This design was run with a modified .lib file in place of the original IHP SG13G2 PDK's. Gate delays, capacitances and power were changed (see the excerpt below), so these are not the results of the original IHP SG13G2. The PDK's .lef, .gds and wire RC files are unchanged.

**config.mk**
```make
export PLATFORM = ihp-sg13g2
export DESIGN_NAME = hazard_ctrl
export DESIGN_NICKNAME = d
export VERILOG_FILES = /design/src/rtl/hazard_ctrl.sv
export SDC_FILE = /design/constraint.sdc
export NUM_CORES = 1
export LEC_CHECK = 0
export ABC_AREA = 1
export BUFFER_PORTS_ARGS = -buffer_cell sg13g2_buf_2
export CORE_AREA = 20 20 99 102
export CTS_BUF_LIST = sg13g2_buf_4
export CTS_CLUSTER_SIZE = 6
export DETAILED_ROUTE_END_ITERATION = 6
export DIE_AREA = 0 0 119 122
export LIB_FILES = /design/modified/sg13g2_stdcell_typ_1p20V_25C.lib
export PLACE_DENSITY = 0.55
export SLEW_MARGIN = 20
export SYNTH_ARGS = -nofsm -noshare
export SYNTH_HDL_FRONTEND = slang
export SYNTH_SLANG_ARGS = --single-unit
```
**constraint.sdc**
```tcl
create_clock -name clk -period 2.49 [get_ports clk]
set_clock_uncertainty 0.1 [all_clocks]
set_input_delay 0.498 -clock clk [delete_from_list [all_inputs] [get_ports clk]]
set_output_delay 0.498 -clock clk [all_outputs]
set_load 0.005 [all_outputs]
```
**src/rtl/hazard_ctrl.sv**
```systemverilog
// Pipeline hazard controller for the 5-stage RV32I core: stall/flush generation,
// EX-stage forwarding selects, and instruction/data memory wait tracking.
module hazard_ctrl #(
  parameter int unsigned REG_AW       = 5,
  parameter int unsigned DMEM_TIMEOUT = 256
) (
  input  logic              clk,
  input  logic              rst_n,
  input  logic [REG_AW-1:0] rs1_d,
  input  logic [REG_AW-1:0] rs2_d,
  input  logic [REG_AW-1:0] rs1_e,
  input  logic [REG_AW-1:0] rs2_e,
  input  logic [REG_AW-1:0] rd_e,
  input  logic [REG_AW-1:0] rd_m,
  input  logic [REG_AW-1:0] rd_w,
  input  logic              regwrite_m,
  input  logic              regwrite_w,
  input  logic              memtoreg_e,
  input  logic              pcsrc_e,
  input  logic              imem_ready,
  input  logic              dmem_req_m,
  input  logic              dmem_ready,
  output logic              stall_f,
  output logic              stall_d,
  output logic              stall_e,
  output logic              stall_m,
  output logic              flush_d,
  output logic              flush_e,
  output logic              flush_w,
  output logic [1:0]        fwd_a_e,
  output logic [1:0]        fwd_b_e,
  output logic              dmem_timeout
);

  localparam int unsigned CW = $clog2(DMEM_TIMEOUT + 1);

  typedef enum logic [1:0] {RUN, DWAIT, TIMEOUT} state_t;

  state_t          state, state_nx;
  logic [CW-1:0]   wait_cnt, wait_cnt_nx;
  logic            drop_pending, drop_nx;
  logic            timeout_nx;
  logic            mem_stall, lw_stall, if_wait;

  function automatic logic [1:0] fwd_sel(
    input logic [REG_AW-1:0] rs,
    input logic              we_m,
    input logic [REG_AW-1:0] dst_m,
    input logic              we_w,
    input logic [REG_AW-1:0] dst_w
  );
    if (we_m && dst_m != '0 && dst_m == rs)      return 2'b10;
    else if (we_w && dst_w != '0 && dst_w == rs) return 2'b01;
    else                                         return 2'b00;
  endfunction

  assign mem_stall = dmem_req_m && !dmem_ready && (state != TIMEOUT);
  assign lw_stall  = memtoreg_e && rd_e != '0 && (rd_e == rs1_d || rd_e == rs2_d);
  assign if_wait   = !imem_ready;

  always_ff @(posedge clk or negedge rst_n) begin
    if (!rst_n) begin
      state        <= RUN;
      wait_cnt     <= '0;
      drop_pending <= 1'b0;
      dmem_timeout <= 1'b0;
    end else begin
      state        <= state_nx;
      wait_cnt     <= wait_cnt_nx;
      drop_pending <= drop_nx;
      dmem_timeout <= timeout_nx;
    end
  end

  always_comb begin
    state_nx    = state;
    wait_cnt_nx = wait_cnt;
    timeout_nx  = dmem_timeout;
    case (state)
      RUN: begin
        if (mem_stall) begin
          state_nx    = DWAIT;
          wait_cnt_nx = CW'(1);
        end
      end
      DWAIT: begin
        if (dmem_ready) begin
          state_nx    = RUN;
          wait_cnt_nx = '0;
        end else if (wait_cnt == CW'(DMEM_TIMEOUT - 1)) begin
          state_nx   = TIMEOUT;
          timeout_nx = 1'b1;
        end else begin
          wait_cnt_nx = wait_cnt + CW'(1);
        end
      end
      TIMEOUT: timeout_nx = 1'b1;
      default: state_nx = RUN;
    endcase

    // a redirect while the fetch is outstanding always implies imem_ready=0, so set wins
    if (pcsrc_e && if_wait && !mem_stall) drop_nx = 1'b1;
    else if (imem_ready)                  drop_nx = 1'b0;
    else                                  drop_nx = drop_pending;
  end

  always_comb begin
    stall_f = 1'b0;
    stall_d = 1'b0;
    stall_e = 1'b0;
    stall_m = 1'b0;
    flush_d = 1'b0;
    flush_e = 1'b0;
    flush_w = 1'b0;
    fwd_a_e = 2'b00;
    fwd_b_e = 2'b00;
    if (!rst_n) begin
      flush_d = 1'b1;
      flush_e = 1'b1;
      flush_w = 1'b1;
    end else begin
      fwd_a_e = fwd_sel(rs1_e, regwrite_m, rd_m, regwrite_w, rd_w);
      fwd_b_e = fwd_sel(rs2_e, regwrite_m, rd_m, regwrite_w, rd_w);
      if (mem_stall) begin
        stall_f = 1'b1;
        stall_d = 1'b1;
        stall_e = 1'b1;
        stall_m = 1'b1;
        flush_w = 1'b1;
      end else if (pcsrc_e) begin
        flush_d = 1'b1;
        flush_e = 1'b1;
      end else if (lw_stall) begin
        stall_f = 1'b1;
        stall_d = 1'b1;
        flush_e = 1'b1;
      end else if (if_wait) begin
        stall_f = 1'b1;
        flush_d = 1'b1;
      end else if (drop_pending) begin
        flush_d = 1'b1;
      end
    end
  end

endmodule

```
**ihp-sg13g2_excerpts/config.mk**
```make
# From ihp-sg13g2/config.mk (excerpt)
# A value set with ?= is a default, which the design's own settings replace.
export DONT_USE_CELLS += \
sg13g2_lgcp_1 \
sg13g2_sighold \
sg13g2_slgcp_1 \
sg13g2_dfrbp_2
export IO_PLACER_V ?= Metal2
export IO_PLACER_H ?= Metal3
export CORE_MARGIN ?= 17.5
export PLACE_DENSITY ?= 0.65
export MIN_ROUTING_LAYER    ?= Metal2
export MAX_ROUTING_LAYER    ?= Metal5
```
**ihp-sg13g2_excerpts/tech.lef**
```lef
# From ihp-sg13g2/lef/sg13g2_tech.lef (excerpt)
LAYER Metal2
  TYPE ROUTING ;
  DIRECTION VERTICAL ;
  PITCH 0.48 ;
  WIDTH 0.20 ;
END Metal2
LAYER Metal3
  TYPE ROUTING ;
  DIRECTION HORIZONTAL ;
  PITCH 0.42 ;
  WIDTH 0.20 ;
END Metal3
LAYER Metal4
  TYPE ROUTING ;
  DIRECTION VERTICAL ;
  PITCH 0.48 ;
  WIDTH 0.20 ;
END Metal4
LAYER Metal5
  TYPE ROUTING ;
  DIRECTION HORIZONTAL ;
  PITCH 0.42 ;
  WIDTH 0.20 ;
END Metal5
# From ihp-sg13g2/lef/sg13g2_stdcell.lef (excerpt)
SITE CoreSite
  CLASS CORE ;
  SIZE 0.48 BY 3.78 ;
END CoreSite
```
**ihp-sg13g2_excerpts/setRC.tcl**
```tcl
# From ihp-sg13g2/setRC.tcl (excerpt)
# Resistance in kohm and capacitance in pF, per um of wire. Final timing uses extracted values instead.
set_layer_rc -layer Metal2 -resistance 2.53519E-03 -capacitance 1.69121E-04
set_layer_rc -layer Metal3 -resistance 1.54329E-03 -capacitance 1.82832E-04
set_layer_rc -layer Metal4 -resistance 6.31424E-04 -capacitance 1.66454E-04
set_layer_rc -layer Metal5 -resistance 6.84051E-04 -capacitance 8.57431E-05
set_wire_rc -signal -resistance 2.07259E-03 -capacitance 1.73072E-04
set_wire_rc -clock -resistance 2.48603E-03 -capacitance 1.44812E-04
```
**ihp-sg13g2_excerpts/modified/cells.lib**
```liberty
/* modified .lib (not the original values) */
/* An excerpt, not the whole library; the values are the modified ones that the flow read. It holds,
   for a selection of cell families, the type with the most total area after synthesis of run 1.
   Some cells of the worst setup path after layout of run 1 are included. Some of that path's arcs
   have their delay table, with only the index points near the path's slews and loads. Where several
   tables fit an arc's edges, the slowest sets its delay; tables that set no delay on this path are
   left out. Further tables are examples, with their first few index points only. Everything else is
   left out. */
/* /design/modified/sg13g2_stdcell_typ_1p20V_25C.lib (modified) */
library (sg13g2_stdcell_typ_1p20V_25C) {
  delay_model : table_lookup;
  capacitive_load_unit (1,pf);
  leakage_power_unit : "1pW";
  time_unit : "1ns";
  voltage_unit : "1V";
  nom_voltage : 1.2;
  power_lut_template (POWER_7x7ds1) {
    variable_1 : input_transition_time;
    variable_2 : total_output_net_capacitance;
  }
  lu_table_template (TIMING_DELAY_7x7ds1) {
    variable_1 : input_net_transition;
    variable_2 : total_output_net_capacitance;
  }
  power_lut_template (passive_POWER_7x1ds1) {
    variable_1 : input_transition_time;
  }
  cell (sg13g2_a21oi_1) {
    area : 9.072;
    cell_leakage_power : 83.5682;
    pin (Y) {
      direction : "output";
      function : "!((A1*A2)+B1)";
      timing () {
        related_pin : "A1";
        timing_sense : negative_unate;
        timing_type : combinational;
        cell_rise (TIMING_DELAY_7x7ds1) {
          index_1 ("0.0186, 0.0966, 0.174");
          index_2 ("0.001, 0.0234");
          values ( \
            "0.0633288, 0.241249", \
            "0.0980745, 0.285069", \
            "0.117094, 0.32191" \
          );
        }
      }
    }
    pin (A1) {
      direction : "input";
      capacitance : 0.00340573;
    }
    pin (A2) {
      direction : "input";
      capacitance : 0.00344592;
    }
    pin (B1) {
      direction : "input";
      capacitance : 0.00325247;
    }
  }
  cell (sg13g2_and2_1) {
    area : 9.072;
    cell_leakage_power : 105.96;
    pin (X) {
      direction : "output";
      function : "(A*B)";
      timing () {
        related_pin : "A";
        timing_sense : positive_unate;
        timing_type : combinational;
        cell_rise (TIMING_DELAY_7x7ds1) {
          index_1 ("0.0186, 0.0966, 0.174");
          index_2 ("0.001, 0.0234, 0.039");
          values ( \
            "0.0556899, 0.113469, 0.150179", \
            "0.0827292, 0.141326, 0.177972", \
            "0.100473, 0.159764, 0.1966" \
          );
        }
      }
    }
    pin (A) {
      direction : "input";
      capacitance : 0.00221203;
    }
    pin (B) {
      direction : "input";
      capacitance : 0.00220642;
    }
  }
  cell (sg13g2_buf_1) {
    area : 7.2576;
    cell_leakage_power : 107.007;
    pin (X) {
      direction : "output";
      function : "A";
    }
    pin (A) {
      direction : "input";
      capacitance : 0.0027387;
    }
  }
  cell (sg13g2_buf_2) {
    area : 9.072;
    pin (X) {
      direction : "output";
      function : "A";
      timing () {
        related_pin : "A";
        timing_sense : positive_unate;
        timing_type : combinational;
        cell_fall (TIMING_DELAY_7x7ds1) {
          index_1 ("0.0186, 0.0966");
          index_2 ("0.001, 0.0468");
          values ( \
            "0.0738677, 0.148307", \
            "0.117768, 0.19378" \
          );
        }
      }
    }
    pin (A) {
      direction : "input";
      capacitance : 0.0031693;
    }
  }
  cell (sg13g2_dfrbpq_1) {
    area : 48.9888;
    cell_leakage_power : 479.885;
    pin (Q) {
      direction : "output";
      function : "IQ";
      timing () {
        related_pin : "CLK";
        timing_sense : non_unate;
        timing_type : rising_edge;
        cell_rise (TIMING_DELAY_7x7ds1) {
          index_1 ("0.0186, 0.0966");
          index_2 ("0.001, 0.0234, 0.039");
          values ( \
            "0.229779, 0.325687, 0.389362", \
            "0.285008, 0.381762, 0.445607" \
          );
        }
      }
    }
    pin (CLK) {
      direction : "input";
      capacitance : 0.0034621;
      internal_power () {
        rise_power (passive_POWER_7x1ds1) {
          index_1 ("0.0186, 0.0966, 0.174");
          values ( \
            "0.0134771, 0.0130058, 0.013038" \
          );
        }
      }
    }
    pin (D) {
      direction : "input";
      capacitance : 0.00177452;
    }
    pin (RESET_B) {
      direction : "input";
      capacitance : 0.00635832;
    }
    ff (IQ,IQN) {
      clear : "RESET_B'";
      clocked_on : "CLK";
      next_state : "D";
    }
  }
  cell (sg13g2_inv_1) {
    area : 5.4432;
    cell_leakage_power : 56.0728;
    pin (Y) {
      direction : "output";
      function : "!(A)";
      timing () {
        related_pin : "A";
        timing_sense : negative_unate;
        timing_type : combinational;
        cell_rise (TIMING_DELAY_7x7ds1) {
          index_1 ("0.0186, 0.0966, 0.174");
          index_2 ("0.001, 0.0234");
          values ( \
            "0.0224155, 0.0925376", \
            "0.0434184, 0.138843", \
            "0.0539106, 0.175523" \
          );
        }
      }
    }
    pin (A) {
      direction : "input";
      capacitance : 0.00364166;
    }
  }
  cell (sg13g2_nand2_1) {
    area : 7.2576;
    cell_leakage_power : 69.0588;
    pin (Y) {
      direction : "output";
      function : "!(A*B)";
      timing () {
        related_pin : "A";
        timing_sense : negative_unate;
        timing_type : combinational;
        cell_fall (TIMING_DELAY_7x7ds1) {
          index_1 ("0.0186, 0.0966");
          index_2 ("0.001, 0.0234, 0.039");
          values ( \
            "0.041606, 0.171316, 0.259279", \
            "0.0730451, 0.228527, 0.317644" \
          );
        }
      }
    }
    pin (A) {
      direction : "input";
      capacitance : 0.00239532;
    }
    pin (B) {
      direction : "input";
      capacitance : 0.00247184;
    }
  }
  cell (sg13g2_nor2_1) {
    area : 7.2576;
    cell_leakage_power : 88.7281;
    pin (Y) {
      direction : "output";
      function : "!(A+B)";
      timing () {
        related_pin : "A";
        timing_sense : negative_unate;
        timing_type : combinational;
        cell_fall (TIMING_DELAY_7x7ds1) {
          index_1 ("0.0966, 0.174");
          index_2 ("0.001, 0.0234");
          values ( \
            "0.0555516, 0.133107", \
            "0.0718339, 0.171337" \
          );
        }
      }
      internal_power () {
        related_pin : "B";
        rise_power (POWER_7x7ds1) {
          index_1 ("0.0186, 0.0966, 0.174");
          index_2 ("0.001, 0.0234");
          values ( \
            "0.00249055, 0.00295639", \
            "0.00239755, 0.00267397", \
            "0.00256935, 0.00264931" \
          );
        }
      }
    }
    pin (A) {
      direction : "input";
      capacitance : 0.00291905;
    }
    pin (B) {
      direction : "input";
      capacitance : 0.0028023;
    }
  }
  cell (sg13g2_o21ai_1) {
    area : 9.072;
    cell_leakage_power : 120.308;
    pin (Y) {
      direction : "output";
      function : "!((A1+A2)*B1)";
      timing () {
        related_pin : "B1";
        timing_sense : negative_unate;
        timing_type : combinational;
        when : "(!A1 * A2)";
        cell_rise (TIMING_DELAY_7x7ds1) {
          index_1 ("0.0186, 0.0966");
          index_2 ("0.001, 0.0234");
          values ( \
            "0.0264734, 0.104902", \
            "0.0504919, 0.148729" \
          );
        }
      }
    }
    pin (A1) {
      direction : "input";
      capacitance : 0.00374242;
    }
    pin (A2) {
      direction : "input";
      capacitance : 0.00370807;
    }
    pin (B1) {
      direction : "input";
      capacitance : 0.00356269;
    }
  }
  cell (sg13g2_or4_1) {
    area : 14.5152;
    cell_leakage_power : 98.0461;
    pin (X) {
      direction : "output";
      function : "(A+B+C+D)";
      timing () {
        related_pin : "A";
        timing_sense : positive_unate;
        timing_type : combinational;
        cell_rise (TIMING_DELAY_7x7ds1) {
          index_1 ("0.0186, 0.0966");
          index_2 ("0.001, 0.0234");
          values ( \
            "0.06755, 0.137191", \
            "0.11063, 0.180118" \
          );
        }
      }
    }
    pin (A) {
      direction : "input";
      capacitance : 0.00326069;
    }
    pin (B) {
      direction : "input";
      capacitance : 0.00314641;
    }
    pin (C) {
      direction : "input";
      capacitance : 0.00310513;
    }
    pin (D) {
      direction : "input";
      capacitance : 0.00300169;
    }
  }
  cell (sg13g2_xor2_1) {
    area : 14.5152;
    cell_leakage_power : 109.042;
    pin (X) {
      direction : "output";
      function : "(A^B)";
      timing () {
        related_pin : "A";
        timing_sense : non_unate;
        timing_type : combinational;
        cell_rise (TIMING_DELAY_7x7ds1) {
          index_1 ("0.0186, 0.0966, 0.174");
          index_2 ("0.001, 0.0234");
          values ( \
            "0.0922001, 0.299347", \
            "0.137123, 0.351314", \
            "0.164614, 0.395059" \
          );
        }
      }
      internal_power () {
        related_pin : "B";
        rise_power (POWER_7x7ds1) {
          index_1 ("0.0186, 0.0966, 0.174");
          index_2 ("0.001, 0.0234");
          values ( \
            "0.00549195, 0.00516834", \
            "0.00495336, 0.00491046", \
            "0.00483307, 0.00484943" \
          );
        }
      }
    }
    pin (A) {
      direction : "input";
      capacitance : 0.00574527;
    }
    pin (B) {
      direction : "input";
      capacitance : 0.00513561;
    }
  }
}
```
The following results are with the modified .lib, not the original.
# Use of the excerpt's cells after synthesis of run 1
# synth_cells_by_type
lib_cell,n,area_um2
dfrbpq_1,13,636.9
nor2_1,43,312.1
xor2_1,16,232.2
inv_1,17,92.5
nand2_1,9,65.3
o21ai_1,7,63.5
and2_1,4,36.3
a21oi_1,3,27.2
or4_1,1,14.5
buf_1,1,7.3
other types (14),56,622.3
total,170,2110.1

# Worst setup path after layout of run 1, arc by arc
# With extracted wires. A load is pins plus wire; the timer also models wire resistance, so a delay can differ from the table's value at that load.
# layout_path_start
path_kind,in2out
port_arrival_ns,0.4980
# layout_arcs
lib_cell,arc,edge_in_out,wire_delay_in_ns,in_slew_ns,fanout,load_cap_pF,cell_delay_ns,out_arrival_ns
buf_2,A to X,fall to fall,0.0001,0.0001,2,0.0097,0.0776,0.5756
inv_1,A to Y,fall to rise,0.0001,0.0325,2,0.0091,0.0533,0.6290
nand2_1,A to Y,rise to fall,0.0000,0.0500,2,0.0079,0.0974,0.7264
nor2_1,B to Y,fall to rise,0.0001,0.0822,2,0.0100,0.1200,0.8465
inv_1,A to Y,rise to fall,0.0001,0.1135,3,0.0104,0.0837,0.9303
nor2_1,B to Y,fall to rise,0.0001,0.0598,4,0.0155,0.1484,1.0788
nor2_1,A to Y,rise to fall,0.0002,0.1568,3,0.0122,0.1153,1.1942
o21ai_1,B1 to Y,fall to rise,0.0001,0.0783,1,0.0052,0.0624,1.2567
buf_2,A to X,rise to rise,0.0000,0.1054,1,0.0094,0.1324,1.3891
# layout_path_end
arrival_ns,1.3893
t_required_ns,1.8920
slack_ns,0.5027

The following results are with the modified .lib, not the original.
==> results of run 1 <==
state kept, by name, summed over array words and instances (netlist names):
signal        flops
wait_cnt          9
drop_pending      1
dmem_timeout      1
state             2
cells by family after synthesis:
group / count (synthesis)
simple gates: 101
xor+xnor: 28
buf+inv: 18
flops: 13
compound gates: 10
power by group through the flow:
stage,combinational (uW),sequential (uW),clock (uW)
final,72.4,334,92.3
after global routing,80.6,333,103
after CTS,72.6,334,96.3
after detailed placement,72.4,340,0
after global placement,70.5,340,0
after floorplan,30.1,341,0
worst paths after layout:
check	startpoint	to	slack, ns	cells after the start
min in group asynchronous	rst_n	wait_cnt[8]	0.52	1
max in group asynchronous	rst_n	wait_cnt[2]	1.33	2
worst min-delay path	dmem_timeout	dmem_timeout	0.34	1
worst max-delay path	dmem_ready	stall_f	0.50	9
worst max register to register	wait_cnt[0]	wait_cnt[4]	0.60	8
worst min register to register	dmem_timeout	dmem_timeout	0.34	1
synthesized netlist by cell type, types with 2 or more instances:
library cell,number,share of area (%)
a21oi_1,3,1.3
nor2b_1,2,0.86
nand2_1,9,3.1
xnor2_1,12,8.3
xor2_1,16,11
o21ai_1,7,3.0
inv_1,17,4.4
nand2_2,2,1.0
nor3_2,2,1.5
and2_1,4,1.7
nand4_1,3,1.5
nand2b_1,6,2.6
nand3_1,3,1.3
and3_1,2,1.2
nor2_1,43,15
nor3_1,16,6.9
nor4_1,4,2.1
dfrbpq_1,13,30
area by class of cell:
class / instances / area share, %
Clock inverter: 1 / 0.204
Inverter: 17 / 3.46
Sequential cell: 13 / 23.8
Multi-Input combinational cell: 139 / 51.4
Clock buffer: 3 / 1.63
Timing Repair Buffer: 58 / 19.5
worst max-delay path: stages:
cell and delay, ns:
buf_2 0.08, inv_1 0.05, nand2_1 0.10, nor2_1 0.12, inv_1 0.08, nor2_1 0.15
nor2_1 0.12, o21ai_1 0.06, buf_2 0.13
per-stage QoR:
step	utilization (%)	instances
final	44.9	231
after global routing	44.9	231
after CTS	44.9	231
after detailed placement	44.1	227
after global placement	44.1	227
after floorplan	-	170
layer usage:
metal,track usage [%],routed length (um),vias to the layer above
Metal1,-,-,683
Metal2,13.9,2940,566
Metal3,7.67,2220,17
Metal4,0.171,82,0
Metal5,0,0,-
==> flow_summary_export.csv, run 1 <==
group,metric,value,unit
run_status,outcome,"finished clean",
synthesis,synth_compound_area_share,4.30,%
cells_and_area,final_common_cell,"buf_2",
route,firstDrtPassIters,4,
sta,hold_violations,0,
synthesis,synth_comb_area_leader,"simple AND/OR/NAND/NOR gates",
sta,period_share,79.8,%
floorplan,start_util,35.5,%
clock_network,postCtsSetupRepairBufs,0,
power_and_ir_drop,p_per_area,187,nW/um^2
floorplan,die_area,14500,sq um
power_and_ir_drop,p_sw,88.5,uW
floorplan,core-area,5950,sq um
synthesis,yosys.area_share.simple,41.5,%
route,route.detailed.drc,0,
power_and_ir_drop,ir_worst_vdd,0.770,mV
cells_and_area,area_growth,26.7,%
placed_design,io_buffers,55,
power_and_ir_drop,p_leak,0.172,uW
clock_network,cts.sinks,13,
synthesis,syn_inst,170,
route,vias,1266,
route,drtIter0Drc,54,
clock_network,htreeDepth,1,
worst_setup_path,critPathMaxFanout,4,
power_and_ir_drop,p_int,410,uW
power_and_ir_drop,power,499,uW
synthesis,synth_warnings,1,
worst_setup_path,criticalPathCategory,"in -> out",
route,drtAntennaViolNets,0,
clock_network,cts_tree,"built",
cells_and_area,fin_area,2670,sq um
global_routing,antenna_found_initial,0,
sta,fanout_violations,0,
sta,clock.fmax,0.503,GHz
power_and_ir_drop,switching_share,17.7,%
clock_network,cts_resized,0,
cells_and_area,diodes,0,
worst_setup_path,worstSetupStartpointType,"input port",
power_and_ir_drop,p_comb_share,14.5,%
cells_and_area,nNetsFinal,276,
clock_network,numCtsBuffers,3,
sta,layout_min_cycle_time,1.99,ns
placed_design,dp_hpwl,4.57,mm
clock_network,cts_max_path_buffers,2,
power_and_ir_drop,pwr-share-clk,18.5,%
global_routing,grt_pass1_wl,8.35,mm
run,maxCapViolCount,0,
sta,grt_setup_unrepaired,"no",
floorplan,die_w,119,um
global_routing,grt_start_max_net_pins,9,
synthesis,yosys_most_used_dff,"dfrbpq_1",
cells_and_area,regArea,637,sq um
cells_and_area,fill_cells,418,
synthesis,synthXorXnorAreaFrac,19.3,%
clock_network,root_buffer,"buf_4",
floorplan,io_pins,56,
worst_setup_path,cp.arrival,1.39,ns
global_routing,grt_remaining_overflow,0,
sta,setup_tns,0,ns
global_routing,grt_pass1_vias,1350,
worst_setup_path,endpoint_kind,"output port",
power_and_ir_drop,pwr-share-seq,67.0,%
sta,worst_slack,0.503,ns
sta,setup_viol,0,
worst_setup_path,worstPathRequired,1.89,ns
cells_and_area,mostFrequentLayoutCells,"55 x buf_2, 43 x nor2_1, 18 x inv_1, 16 x xor2_1, 16 x nor3_1",
sta,hold_ws,0.338,ns
worst_hold_path,hold_class,"reg -> reg",
floorplan,taps,0,
clock_network,insertion_delay,0.22,ns
cells_and_area,multi_input_area,1370,sq um
placed_design,routabilityCongestion,0.595,
placed_design,place_ws,0.493,ns
synthesis,synthMuxAreaShare,0,%
synthesis,synth.distinct_cells,24,
clock_network,clkSlewWorstSetupHoldPaths,0.06,ns
sta,slew_headroom,87.2,%
floorplan,die_h,122,um
cells_and_area,drive_above_1_share,27.7,%
sta,worstMarginPinSlew,0.322,ns
clock_network,hold_buffers,0,
synthesis,yosysSeqAreaShare,30.2,%
route,wl_per_cell,22.7,um
sta,slew_violations,0,
route,drt_wl_total,5.24,mm
global_routing,globalRouteTotalUtil,5.20,%
floorplan,num_rows,20,
synthesis,synth_fp_nets,214,
placed_design,dpl_cell_area,2620,sq um
synthesis,syn_area,2110,sq um
synthesis,ys_ff_latch,13,
synthesis,avgSynthCellArea,12.4,sq um
route,avgViaCountPerCell,5.48,
Note: power is estimated with default switching activity, not from simulation.
==> run 2: changes to the inputs <==
clock period = 1.9 ns   (was 2.49 ns; I/O delays follow)
The following results are with the modified .lib, not the original.
==> flow_summary_export.csv, run 2 (synthesis gave the netlist of run 1 again) <==
group,metric,value,unit
run_status,outcome,"finished clean",
route,route.metal3.wl,2.26,mm
sta,hold_violations,0,
cells_and_area,regMostFlops,"wait_cnt",
sta,period_share,91.4,%
clock_network,clkSlewWorstSetupHoldPaths,0.06,ns
worst_setup_path,cp.arrival,1.26,ns
route,vias,1250,
clock_network,cts_tree,"built",
floorplan,die_h,122,um
clock_network,htreeDepth,1,
clock_network,hold_buffers,0,
global_routing,grt_pass1_vias,1327,
worst_hold_path,hold_class,"in -> reg",
route,wl_metal4,47,um
route,firstDrtPassIters,6,
worst_setup_path,worstPathRequired,1.42,ns
route,drtAntennaViolNets,0,
cells_and_area,post-route-util,45.3,%
placed_design,dp_hpwl,4.47,mm
cells_and_area,drive_above_1_share,27.8,%
placed_design,routabilityCongestion,0.597,
cells_and_area,fin_cells,234,
sta,setup_viol,0,
floorplan,core-area,5950,sq um
global_routing,grt_remaining_overflow,0,
global_routing,globalRouteTotalUtil,5.02,%
sta,layout_min_cycle_time,1.74,ns
global_routing,antenna_found_initial,0,
floorplan,taps,0,
sta,slew_violations,0,
clock_network,postCtsSetupRepairBufs,0,
clock_network,root_buffer,"buf_4",
cells_and_area,reg_top3,"wait_cnt: 9 flops, state: 2 flops",
power_and_ir_drop,ir_worst_vdd,1.35,mV
route,avgViaCountPerCell,5.34,
worst_setup_path,critPathMaxFanout,3,
cells_and_area,mostFrequentLayoutCells,"55 x buf_2, 42 x nor2_1, 18 x inv_1, 16 x xor2_1, 16 x nor3_1",
sta,worstMarginPinSlew,0.311,ns
worst_setup_path,crit_end,"flush_d",
sta,grt_setup_unrepaired,"no",
route,drtIter0Drc,24,
power_and_ir_drop,p_leak,0.175,uW
worst_hold_path,whs_path_depth,2,
sta,hold_ws,0.226,ns
cells_and_area,nNetsFinal,279,
sta,fanout_violations,0,
clock_network,cts_max_path_buffers,2,
power_and_ir_drop,p_per_area,242,nW/um^2
placed_design,dp.cells,230,
sta,clock.fmax,0.576,GHz
worst_setup_path,endpoint_kind,"output port",
cells_and_area,final_common_cell,"buf_2",
worst_setup_path,rr_startpoint,"wait_cnt[0]",
clock_network,insertion_delay,0.22,ns
clock_network,cts_resized,0,
worst_setup_path,r2r_cells,8,
floorplan,die_area,14500,sq um
worst_setup_path,startpoint,"rd_e[2]",
clock_network,cts.sinks,13,
route,route.detailed.drc,0,
cells_and_area,diodes,0,
global_routing,grt_pass1_wl,8.07,mm
route,metal2_length,2.82,mm
worst_setup_path,r2r_slack,0.19,ns
cells_and_area,area_growth,27.9,%
sta,setup_tns,0,ns
sta,slew_headroom,87.6,%
placed_design,io_buffers,55,
cells_and_area,largest_reg_flops,9,
route,wl_per_cell,21.9,um
run,maxCapViolCount,0,
power_and_ir_drop,power,652,uW
worst_setup_path,criticalPathCategory,"in -> out",
floorplan,start_util,35.5,%
floorplan,die_w,119,um
route,drt_wl_total,5.13,mm
worst_setup_path,r2r_end,"wait_cnt[4]",
floorplan,io_pins,56,
global_routing,grt_start_max_net_pins,9,
floorplan,num_rows,20,
worst_setup_path,worstSetupStartpointType,"input port",
clock_network,numCtsBuffers,3,
[run 2: worst min-delay path by stage]
stage / start / endpoint / slack, ns
finish: imem_ready / drop_pending / 0.23
global route: imem_ready / drop_pending / 0.22
CTS: imem_ready / drop_pending / 0.22
detailed placement: dmem_timeout / dmem_timeout / 0.31
global placement: dmem_timeout / dmem_timeout / 0.31
floorplan: drop_pending / drop_pending / 0.29
[run 2: final cells by class]
type                    count  area, sq um
clock buffers               3         43.5
fillers                   403         3250
clock inverters             1         5.44
multi-input cells         139         1380
repair buffers             61          543
inverters                  17         92.5
flip-flops and latches     13          637
[run 2: critical path, cell delays in order]
cell      delay (ns)
buf_2           0.09
nor4_1          0.16
nor2b_1         0.13
nand2b_1        0.12
nor3_1          0.06
nor2_1          0.12
and2_1          0.10
buf_2           0.09
[run 2: stage by stage]
step	area, sq um	setup WS (ns)
3_3_place_gp	2650	0.155
4_1_cts	2690	0.0973
3_5_place_dp	2650	0.123
2_1_floorplan	2110	0.322
6_report	2700	0.164
5_1_grt	2700	0.0175
[run 2: where the power goes]
group | switching, uW | internal, uW
Sequential | 0.262 | 438
Combinational | 46.3 | 48.2
Clock | 67.6 | 51.9
[run 2: metal layers]
| layer | GRT usage (%) | part of all wire (%) |
|---|---|---|
| Metal2 | 13.1 | 55 |
| Metal3 | 7.74 | 44 |
| Metal4 | 0 | 0.92 |
| Metal5 | 0 | 0 |
==> run 3: changes to the inputs <==
ABC_AREA = 0   (was 1)
CORE_AREA = 25 25 102 105   (was 20 20 99 102)
DIE_AREA = 0 0 127 130   (was 0 0 119 122)
PLACE_DENSITY = 0.56   (was 0.55)
The following results are with the modified .lib, not the original.
==> flow_summary_export.csv, run 3 <==
group,metric,value,unit
worst_setup_path,criticalPathCategory,"in -> out",
synthesis,yosysMostFrequentCell,"xor2_1",
route,firstDrtPassIters,4,
synthesis,yosysSeqAreaShare,31.7,%
sta,grt_setup_unrepaired,"no",
global_routing,grt_pass1_vias,1169,
sta,hold_ws,0.211,ns
synthesis,synthTopCellsByCount,"22 x xor2_1, 13 x dfrbpq_1, 10 x o21ai_1, 9 x a21oi_1, 9 x nor2_1",
worst_setup_path,worstPathRequired,1.42,ns
floorplan,die_area,16500,sq um
synthesis,synth.distinct_cells,29,
floorplan,die_w,127,um
global_routing,top_usage_layer,"Metal2",
floorplan,num_rows,20,
sta,slew_headroom,87.6,%
placed_design,io_buffers,55,
route,wl_per_cell,26.8,um
worst_setup_path,endpoint_kind,"output port",
synthesis,synth_top_area_cell,"dfrbpq_1",
worst_setup_path,cp_top_family,"compound AO/OA/AOI/OAI gates",
synthesis,synth_warnings,1,
floorplan,taps,0,
cells_and_area,final_common_cell,"buf_2",
synthesis,avgSynthCellArea,14.2,sq um
cells_and_area,area_growth,28.0,%
global_routing,antenna_found_initial,0,
clock_network,htreeDepth,1,
clock_network,clkSlewWorstSetupHoldPaths,0.07,ns
cells_and_area,reg_top3,"wait_cnt: 9 flops, state: 2 flops",
power_and_ir_drop,switching_share,19.8,%
power_and_ir_drop,p_per_area,275,nW/um^2
sta,period_share,96.6,%
worst_hold_path,hold_class,"in -> reg",
sta,clock.fmax,0.545,GHz
synthesis,syn_area,2010,sq um
power_and_ir_drop,p_comb_share,17.1,%
global_routing,metal2_usage,11.3,%
route,route.detailed.drc,0,
clock_network,postCtsSetupRepairBufs,0,
synthesis,syn_inst,141,
sta,hold_violations,0,
synthesis,yosys-top-cells-area,"dfrbpq_1 32%, xor2_1 16%, xnor2_1 5.8%",
cells_and_area,mostFrequentLayoutCells,"55 x buf_2, 22 x xor2_1, 12 x dfrbpq_1, 10 x o21ai_1, 9 x a21oi_1",
floorplan,core-area,5770,sq um
cells_and_area,diodes,0,
cells_and_area,fin_area,2570,sq um
global_routing,globalRouteTotalUtil,4.36,%
clock_network,hold_buffers,0,
sta,setup_tns,0,ns
sta,fanout_violations,0,
cells_and_area,drive_above_1_share,33.2,%
worst_setup_path,crit_slowest_cell,"a22oi_1",
cells_and_area,fill_cells,379,
route,drtIter0Drc,51,
route,avgViaCountPerCell,5.90,
floorplan,start_util,34.8,%
clock_network,numCtsBuffers,3,
power_and_ir_drop,p_leak,0.173,uW
sta,layout_min_cycle_time,1.84,ns
clock_network,cts.sinks,13,
run_status,outcome,"finished clean",
cells_and_area,post-route-util,44.6,%
global_routing,grt_start_max_net_pins,9,
sta,worstMarginPinSlew,0.310,ns
worst_setup_path,cp.arrival,1.36,ns
placed_design,routabilityCongestion,0.570,
clock_network,cts_tree,"built",
worst_setup_path,crit_path_cell_trace,"buf_2 > xor2_1 > nor3_1 > a22oi_1 > o21ai_1 > a21o_1 > buf_2",
worst_setup_path,cp_common_cell,"buf_2",
synthesis,synth_top_area_share,31.7,%
worst_setup_path,cp_slowest_stage_delay,0.18,ns
global_routing,use_metal3,6.60,%
cells_and_area,largest_reg_flops,9,
sta,setup_viol,0,
clock_network,root_buffer,"buf_4",
power_and_ir_drop,ir_worst_vdd,1.42,mV
run,maxCapViolCount,0,
clock_network,insertion_delay,0.23,ns
clock_network,cts_max_path_buffers,2,
global_routing,grt_pass1_wl,7.88,mm
worst_setup_path,worstPathBufferInverterCount,2,
floorplan,die_h,130,um
route,vias,1192,
placed_design,dpl_cell_area,2510,sq um
cells_and_area,nNetsFinal,247,
worst_setup_path,worstSetupStartpointType,"input port",
power_and_ir_drop,pwr-share-clk,17.1,%
synthesis,synth_fp_nets,185,
route,drt_wl_total,5.42,mm
placed_design,dp_hpwl,4.76,mm
global_routing,use_metal4,0,%
power_and_ir_drop,pwr-share-seq,65.8,%
cells_and_area,regMostFlops,"wait_cnt",
synthesis,ys_ff_latch,13,
route,drtAntennaViolNets,0,
sta,slew_violations,0,
worst_setup_path,critPathMaxFanout,3,
global_routing,grt_remaining_overflow,0,
floorplan,io_pins,56,
synthesis,yosys_most_used_dff,"dfrbpq_1",
power_and_ir_drop,p_int,566,uW
power_and_ir_drop,p_sw,140,uW
## run 3: cell types whose count changed after synthesis, moves of 2 or more
cell | previous run | this run
nor2_1 | 43 | 9
inv_1 | 17 | 7
nor3_1 | 16 | 6
a21oi_1 | 3 | 9
xor2_1 | 16 | 22
a21o_1 | 0 | 5
a22oi_1 | 0 | 4
xnor2_1 | 12 | 8
nand2_1 | 9 | 6
nand3_1 | 3 | 6
o21ai_1 | 7 | 10
and2_1 | 4 | 6
or2_1 | 1 | 3
or4_1 | 1 | 3
## run 3: worst register-to-register path: cells and delay by family, from the launching register on
kind	cells	stage delay [ns]
and+or+nand+nor	3	0.50
AOI/OAI and AO/OA	2	0.30
DFF	1	0.38
## run 3: worst paths after layout
kind | from | endpoint | slack [ns] | depth (start not counted)
worst max register to register | wait_cnt[0] | wait_cnt[0] | 0.41 | 5
max in group asynchronous | rst_n | wait_cnt[2] | 0.92 | 2
worst min register to register | wait_cnt[8] | wait_cnt[8] | 0.33 | 1
worst min-delay path | imem_ready | drop_pending | 0.21 | 2
worst max-delay path | rd_e[1] | flush_e | 0.06 | 7
min in group asynchronous | rst_n | wait_cnt[7] | 0.71 | 2
## run 3: final cells by class
| type | instances | area (sq um) | share of cell area, % |
|---|---|---|---|
| Timing Repair Buffer | 60 | 535 | 20.8 |
| Inverter | 7 | 38.1 | 1.48 |
| Clock inverter | 1 | 5.44 | 0.212 |
| Clock buffer | 3 | 43.5 | 1.69 |
| Multi-Input combinational cell | 118 | 1310 | 51.0 |
| Sequential cell | 13 | 639 | 24.8 |
## run 3: timing repair
item                                   4_1_cts  5_1_grt
pin swaps                                    0        3
gates resized for setup                      1        2
setup endpoints to repair                    1        5
endpoints found under the hold margin        0        0
## run 3: kinds of logic (layout without fill, tap and decap cells)
group	after synthesis	in the layout	share of synthesized area, %
compound gates	29	29	14.6
xor+xnor	30	30	21.7
buf+inv	10	71	3.79
flops	13	13	31.7
simple gates	59	59	28.2
## run 3: power groups by stage
stage | sequential, uW | combinational [uW] | clock [uW]
2_1_floorplan | 470 | 55.9 | 0
3_3_place_gp | 472 | 116 | 0
3_5_place_dp | 472 | 119 | 0
4_1_cts | 464 | 120 | 123
5_1_grt | 465 | 133 | 137
6_report | 465 | 121 | 121
## run 3: metal layers
layer   vias up  routed length (um)
Metal5        -                   0
Metal3       19                2270
Metal1      618                   -
Metal4        0                  84
Metal2      555                3060
## run 3: stage by stage
stage	setup WS, ns	instances	total power [uW]
3_5_place_dp	0.0697	198	591
6_report	0.0650	202	706
4_1_cts	0.0667	202	706
5_1_grt	0.00220	202	735
3_3_place_gp	0.0911	198	588
2_1_floorplan	0.346	141	526
